$ cat config.mk
export PLATFORM = asap7
export DESIGN_NAME = systolic_array_nxn
export DESIGN_NICKNAME = d
export VERILOG_FILES = /design/src/rtl/tpu_pkg.sv /design/src/rtl/systolic_pe.sv /design/src/rtl/systolic_array_nxn.sv
export SDC_FILE = /design/constraint.sdc
export NUM_CORES = 2
export LEC_CHECK = 0
export ABC_AREA = 1
export BUFFER_PORTS_ARGS = -buffer_cell BUFx4_ASAP7_75t_R
export CAP_MARGIN = 0
export CORE_MARGIN = 1
export CORE_UTILIZATION = 45
export CORNER = WC
export CTS_CLUSTER_DIAMETER = 10
export DETAILED_ROUTE_END_ITERATION = 16
export PLACE_DENSITY_LB_ADDON = 0.05
export SLEW_MARGIN = 20
export SYNTH_ARGS = -nofsm -noshare
export SYNTH_HDL_FRONTEND = slang
export SYNTH_SLANG_ARGS = --single-unit
$ cat constraint.sdc
# times in ps, capacitances in fF
create_clock -name clk -period 3510 [get_ports clk]
set_input_delay 175.5 -clock clk [delete_from_list [all_inputs] [get_ports clk]]
set_output_delay 175.5 -clock clk [all_outputs]
set_load 2 [all_outputs]
$ cat src/rtl/tpu_pkg.sv
// tpu_pkg: shared types and helpers for the systolic matrix-multiply engine.
//   state_e    : control FSM states (IDLE, FEED, DONE)
//   acc_width  : default accumulator width for a given operand width and N
//   relu       : ReLU on a sign-extended accumulator value (ACC_MAX bits)
package tpu_pkg;

  typedef enum logic [1:0] {
    IDLE = 2'd0,
    FEED = 2'd1,
    DONE = 2'd2
  } state_e;

  // Widest accumulator the shared ReLU helper handles; callers sign-extend
  // their ACC_W value up to this width and truncate the result back.
  localparam int ACC_MAX = 64;

  // Full-precision product plus growth for N terms, plus 4 bits of headroom
  // so up to 16 accumulated tiles cannot overflow.
  function automatic int acc_width(input int width, input int n);
    return 2 * width + $clog2(n) + 4;
  endfunction

  function automatic logic signed [ACC_MAX-1:0] relu(input logic signed [ACC_MAX-1:0] x);
    return x[ACC_MAX-1] ? '0 : x;
  endfunction

endpackage

$ cat src/rtl/systolic_pe.sv
// systolic_pe: one output-stationary processing element.
//   clk, rst       : clock, synchronous active-high reset
//   clear          : zero the accumulator at this edge (takes priority)
//   a_in / b_in    : operands arriving from the left / from above
//   a_out / b_out  : operands registered one stage, passed right / down
//   acc_out        : value the accumulator takes at the coming edge
module systolic_pe #(
  parameter int WIDTH = 8,
  parameter int ACC_W = 22
) (
  input  logic                    clk,
  input  logic                    rst,
  input  logic                    clear,
  input  logic signed [WIDTH-1:0] a_in,
  input  logic signed [WIDTH-1:0] b_in,
  output logic signed [WIDTH-1:0] a_out,
  output logic signed [WIDTH-1:0] b_out,
  output logic signed [ACC_W-1:0] acc_out
);

  logic signed [2*WIDTH-1:0] prod;
  logic signed [ACC_W-1:0]   acc_q, acc_d;
  logic signed [WIDTH-1:0]   a_q, b_q;

  assign prod = a_in * b_in;

  // Sign-extend the product; wrap-around on overflow is intended.
  always_comb begin
    acc_d = clear ? '0 : acc_q + {{(ACC_W-2*WIDTH){prod[2*WIDTH-1]}}, prod};
  end

  always_ff @(posedge clk) begin
    if (rst) begin
      a_q   <= '0;
      b_q   <= '0;
      acc_q <= '0;
    end else begin
      a_q   <= a_in;
      b_q   <= b_in;
      acc_q <= acc_d;
    end
  end

  assign a_out   = a_q;
  assign b_out   = b_q;
  // Exposing the next value lets the output register capture the final sum
  // on the same edge that the last product lands in the corner PE.
  assign acc_out = acc_d;

endmodule

$ cat src/rtl/systolic_array_nxn.sv
// systolic_array_nxn: N x N output-stationary systolic matrix multiplier.
//   clk, rst     : clock, synchronous active-high reset
//   start        : request, accepted only in IDLE
//   accumulate   : with start, 1 keeps accumulators, 0 clears them
//   transpose    : with start, 1 multiplies by B transposed
//   activation   : with start, 1 applies ReLU to the outputs
//   a_mat, b_mat : operand tiles, row-major, element [r][c] at r*N+c
//   busy         : high while the wavefront runs
//   done         : one-cycle pulse, c_mat valid from this cycle
//   c_mat        : registered result, row-major, held until next done
module systolic_array_nxn
  import tpu_pkg::*;
#(
  parameter int N     = 4,
  parameter int WIDTH = 8,
  parameter int ACC_W = acc_width(WIDTH, N)
) (
  input  logic                 clk,
  input  logic                 rst,
  input  logic                 start,
  input  logic                 accumulate,
  input  logic                 transpose,
  input  logic                 activation,
  input  logic [N*N*WIDTH-1:0] a_mat,
  input  logic [N*N*WIDTH-1:0] b_mat,
  output logic                 busy,
  output logic                 done,
  output logic [N*N*ACC_W-1:0] c_mat
);

  localparam int LAST  = 3 * N - 3;
  localparam int T_W   = $clog2(3 * N - 2);
  localparam int IDX_W = $clog2(N);

  state_e         state_q, state_d;
  logic [T_W-1:0] t_q, t_d;
  logic           accept;
  logic           activation_q;

  // b_q holds B' (already transposed if requested) so the skew logic is uniform.
  logic signed [WIDTH-1:0] a_q [N][N];
  logic signed [WIDTH-1:0] b_q [N][N];

  logic signed [WIDTH-1:0] row_edge [N];
  logic signed [WIDTH-1:0] col_edge [N];
  logic signed [WIDTH-1:0] a_bus [N][N+1];
  logic signed [WIDTH-1:0] b_bus [N+1][N];
  logic signed [ACC_W-1:0] acc_bus [N][N];
  logic signed [ACC_W-1:0] c_q [N][N];
  logic signed [ACC_W-1:0] c_d [N][N];

  assign accept = start && (state_q == IDLE);

  always_comb begin
    state_d = state_q;
    t_d     = t_q;
    case (state_q)
      IDLE: if (start) begin
        state_d = FEED;
        t_d     = '0;
      end
      FEED: if (t_q == T_W'(LAST)) state_d = DONE;
            else                   t_d     = t_q + 1'b1;
      DONE:    state_d = IDLE;
      default: state_d = IDLE;
    endcase
  end

  always_ff @(posedge clk) begin
    if (rst) begin
      state_q      <= IDLE;
      t_q          <= '0;
      activation_q <= 1'b0;
      for (int i = 0; i < N; i++) begin
        for (int k = 0; k < N; k++) begin
          a_q[i][k] <= '0;
          b_q[i][k] <= '0;
        end
      end
    end else begin
      state_q <= state_d;
      t_q     <= t_d;
      if (accept) begin
        activation_q <= activation;
        for (int i = 0; i < N; i++) begin
          for (int k = 0; k < N; k++) begin
            a_q[i][k] <= a_mat[(i*N+k)*WIDTH +: WIDTH];
            b_q[i][k] <= transpose ? b_mat[(k*N+i)*WIDTH +: WIDTH]
                                   : b_mat[(i*N+k)*WIDTH +: WIDTH];
          end
        end
      end
    end
  end

  // Diagonal skew: row i starts i cycles late, column j starts j cycles late.
  // Outside the window (and outside FEED) the edges carry zero, so nothing
  // stale is ever multiplied into an accumulator.
  always_comb begin
    for (int i = 0; i < N; i++) begin
      row_edge[i] = '0;
      col_edge[i] = '0;
    end
    if (state_q == FEED) begin
      for (int i = 0; i < N; i++) begin
        if ((int'(t_q) >= i) && (int'(t_q) - i < N)) begin
          row_edge[i] = a_q[i][IDX_W'(int'(t_q) - i)];
          col_edge[i] = b_q[IDX_W'(int'(t_q) - i)][i];
        end
      end
    end
  end

  genvar gi, gj;
  generate
    for (gi = 0; gi < N; gi++) begin : g_edge
      assign a_bus[gi][0] = row_edge[gi];
      assign b_bus[0][gi] = col_edge[gi];
    end
    for (gi = 0; gi < N; gi++) begin : g_row
      for (gj = 0; gj < N; gj++) begin : g_col
        systolic_pe #(
          .WIDTH (WIDTH),
          .ACC_W (ACC_W)
        ) u_pe (
          .clk     (clk),
          .rst     (rst),
          .clear   (accept && !accumulate),
          .a_in    (a_bus[gi][gj]),
          .b_in    (b_bus[gi][gj]),
          .a_out   (a_bus[gi][gj+1]),
          .b_out   (b_bus[gi+1][gj]),
          .acc_out (acc_bus[gi][gj])
        );
        assign c_mat[(gi*N+gj)*ACC_W +: ACC_W] = c_q[gi][gj];
      end
    end
  endgenerate

  always_comb begin
    logic signed [ACC_MAX-1:0] ext;
    logic signed [ACC_MAX-1:0] rel;
    for (int i = 0; i < N; i++) begin
      for (int j = 0; j < N; j++) begin
        ext       = {{(ACC_MAX-ACC_W){acc_bus[i][j][ACC_W-1]}}, acc_bus[i][j]};
        rel       = relu(ext);
        c_d[i][j] = activation_q ? rel[ACC_W-1:0] : acc_bus[i][j];
      end
    end
  end

  // Capture on the edge that ends the last FEED cycle, i.e. entering DONE.
  always_ff @(posedge clk) begin
    if (rst) begin
      for (int i = 0; i < N; i++)
        for (int j = 0; j < N; j++)
          c_q[i][j] <= '0;
    end else if ((state_q == FEED) && (t_q == T_W'(LAST))) begin
      for (int i = 0; i < N; i++)
        for (int j = 0; j < N; j++)
          c_q[i][j] <= c_d[i][j];
    end
  end

  assign busy = (state_q == FEED);
  assign done = (state_q == DONE);

endmodule

==> impl_metrics.env <==
export IMPL_status="completed"
export IMPL_fmax_mhz=502
export IMPL_diodes=0
export IMPL_crit_arrival_ps=2131
export IMPL_crit_slowest_cell="DFFHQNx2"
export IMPL_cts_root_buf="BUFx16f"
export IMPL_end_kind="flip-flop"
export IMPL_synth_cells=12700
export IMPL_synth_top_area_frac=0.232
export IMPL_grt_max_degree=110
export IMPL_power_density_nw_per_um2=531
export IMPL_critPathMaxStageDelay_ps=189
export IMPL_critPathTopFamily="adder cells"
export IMPL_critPathKind="reg -> reg"
export IMPL_clock_path_buffers=4
export IMPL_wl_per_cell_um=2.47
export IMPL_drc=0
export IMPL_initial_utilization=0.453
export IMPL_cts_tree="done"
export IMPL_clk_latency_ps=172
export IMPL_drv_cap=0
export IMPL_cts_setup_buffers=0
export IMPL_grt_pass1_wl_mm=50.7
export IMPL_clkSinkCount=1161
export IMPL_area_growth_pct=7.73
export IMPL_yosys_area_top_type="DFFHQNx1"
export IMPL_ys_ff_latch=1161
export IMPL_synth_nets=13700
export IMPL_path_clk_slew_ps=22
export IMPL_grt_pass1_vias=90600
export IMPL_slew_violations=0
export IMPL_relSlewSlack=0.140
export IMPL_grtUsageTotal=0.114
export IMPL_ioPinCount=616
export IMPL_vias_per_cell=7.10
export IMPL_antenna_left=0
export IMPL_cts_resized=0
export IMPL_startpoint_type="flip-flop"
export IMPL_dp_cells=13400
export IMPL_hpwl_mm=27.4
export IMPL_rsz0062_at_grt="false"
export IMPL_finalSetupTns_ps=0
export IMPL_dieArea_um2=3480
export IMPL_setup_viol=0
export IMPL_ys_seq_area_frac=0.232
export IMPL_ctsHtreeMaxLevel=3
export IMPL_ys_dominant_reg_cell="DFFHQNx1"
export IMPL_synth_area_um2=1460
export IMPL_drt_iter0_drc=1891
export IMPL_gp_congestion=0.581
export IMPL_hold_viol_final=0
export IMPL_hold_class="in -> reg"
export IMPL_path_max_fanout=31
export IMPL_hold_buffers=0
export IMPL_nNetsFinal=13900
export IMPL_max_vdd_ir_drop_v=0.000399
export IMPL_wl_mm=33.5
export IMPL_synth_avg_cell_area_um2=0.115
export IMPL_fin_total_pwr_mw=0.835
export IMPL_dr_total_vias=96300
export IMPL_fin_worst_skew_ps=18.4
export IMPL_async_reset_ff_frac=0
export IMPL_die_w_um=59.0
export IMPL_synth_common_cells="2570 x INVx1, 1622 x NOR2x1, 1161 x DFFHQNx1, 1149 x NAND2x1, 775 x FAx1"
export IMPL_core_area_um2=3230
export IMPL_fin_cells=13600
export IMPL_ys_warn_count=1
export IMPL_grt_overflow=0
export IMPL_drtPass1Iterations=7
export IMPL_synth_most_common_cell="INVx1"
export IMPL_crit_buf_inv=6
export IMPL_die_h_um=59.0
export IMPL_rows=210
export IMPL_ys_types=44
export IMPL_final_layout_size_suffix_gt1_frac=0.239
export IMPL_fin_crit_sh=0.568
export IMPL_fin_crit_ps=1993
export IMPL_worstPathRequired_ps=3648
export IMPL_numCtsBuffers=103
export IMPL_tightest_slew_ps=275
export IMPL_synthTopCellsByArea="DFFHQNx1 23%, FAx1 11%, NOR2x1 9.7%"
export IMPL_n_fill_cell=17000
export IMPL_p_leak_nw=22400
export IMPL_port_buffers=615
## metal layers
| layer | part of all wire | up-vias | wire, µm | track usage |
|---|---|---|---|---|
| M7 | 0 | - | 0 | 0 |
| M6 | 0.000090 | 0 | 3 | 0 |
| M5 | 0.016 | 4 | 552 | 0.0123 |
| M4 | 0.085 | 529 | 2860 | 0.0321 |
| M3 | 0.48 | 3887 | 16100 | 0.231 |
| M2 | 0.42 | 54600 | 13900 | 0.281 |
| M1 | - | 37300 | - | - |
## cell type report
type,count,area [µm²],share of cell area
flip-flops and latches,1161,339,0.215
well taps,632,18.4,0.0117
clock buffers,125,48.8,0.0310
multi-input cells,8300,962,0.611
repair buffers,708,74.3,0.0472
inverters,2590,114,0.0724
clock inverters,60,18.2,0.0116
## power by group
part           total (mW)  leakage [nW]  switching (mW)  internal [mW]
logic              0.0892         18100          0.0441         0.0271
clock network       0.421          1290           0.156          0.263
registers           0.325          2960         0.00411          0.318
## cell usage in the layout (no fill, tap or decap), drive strengths merged
cell type,count
AND2,775
OA211,15
BUF,833
OR3,112
DFFHQN,1161
AND4,3
AOI21,394
AO221,42
AO22,328
AO21,411
NOR2,1633
AOI211,16
AOI22,59
MAJ,76
AO32,27
OR2,91
OA22,18
FA,775
XOR2,761
OR4,3
OAI21,654
XNOR2,139
NAND3,124
NOR3,57
CKINVDC,43
OA31,2
INV,2607
NAND2,1165
AND3,309
OAI22,42
OA21,269
## worst register-to-register path, delay by kind of cell (launching register included)
| kind | cells | stage delay, ps |
|---|---|---|
| compound gates | 7 | 324 |
| flops | 1 | 189 |
| xor+xnor | 2 | 157 |
| buf+inv | 6 | 394 |
| simple gates | 9 | 378 |
| fa+ha+maj | 4 | 525 |
## flip-flops by register name, indices dropped and copies added, names as in the netlist, named ones only
signal and count:
state_q 2, t_q 4, g_row.g_col.u_pe.acc_q 352, g_row.g_col.u_pe.a_out 96, activation_q 1, g_row.g_col.u_pe.b_out 96
c_q 352, a_q 128, b_q 128
## through the flow
stage	setup WS (ps)	util	instance area [µm²]	hold WS, ps
2_1_floorplan	1792	-	1460	74.5
3_3_place_gp	1473	0.466	1500	77.2
3_5_place_dp	1455	0.466	1500	77.7
4_1_cts	1450	0.486	1570	15.9
5_1_grt	1413	0.488	1570	25.4
6_report	1517	0.488	1570	45.2
## worst paths after layout
path,startpoint,endpoint,slack (ps),depth (start not counted)
worst max-delay path,t_q[1],c_q[0][67],1517,28
worst min-delay path,a_mat[53],a_q[1][13],45,2
worst min register to register,c_q[2][26],c_q[2][26],77,1
worst max register to register,t_q[1],c_q[0][67],1517,28
## cells by family after synthesis
logic type | count (synthesis) | share of synthesized area
AOI/OAI and AO/OA | 2277 | 0.178
xor gates and xnor gates | 900 | 0.0988
adders and majority gates | 851 | 0.115
buffers and inverters | 3207 | 0.110
DFF | 1161 | 0.232
and+or+nand+nor | 4272 | 0.266
Note: power is estimated with default switching activity, not from simulation.
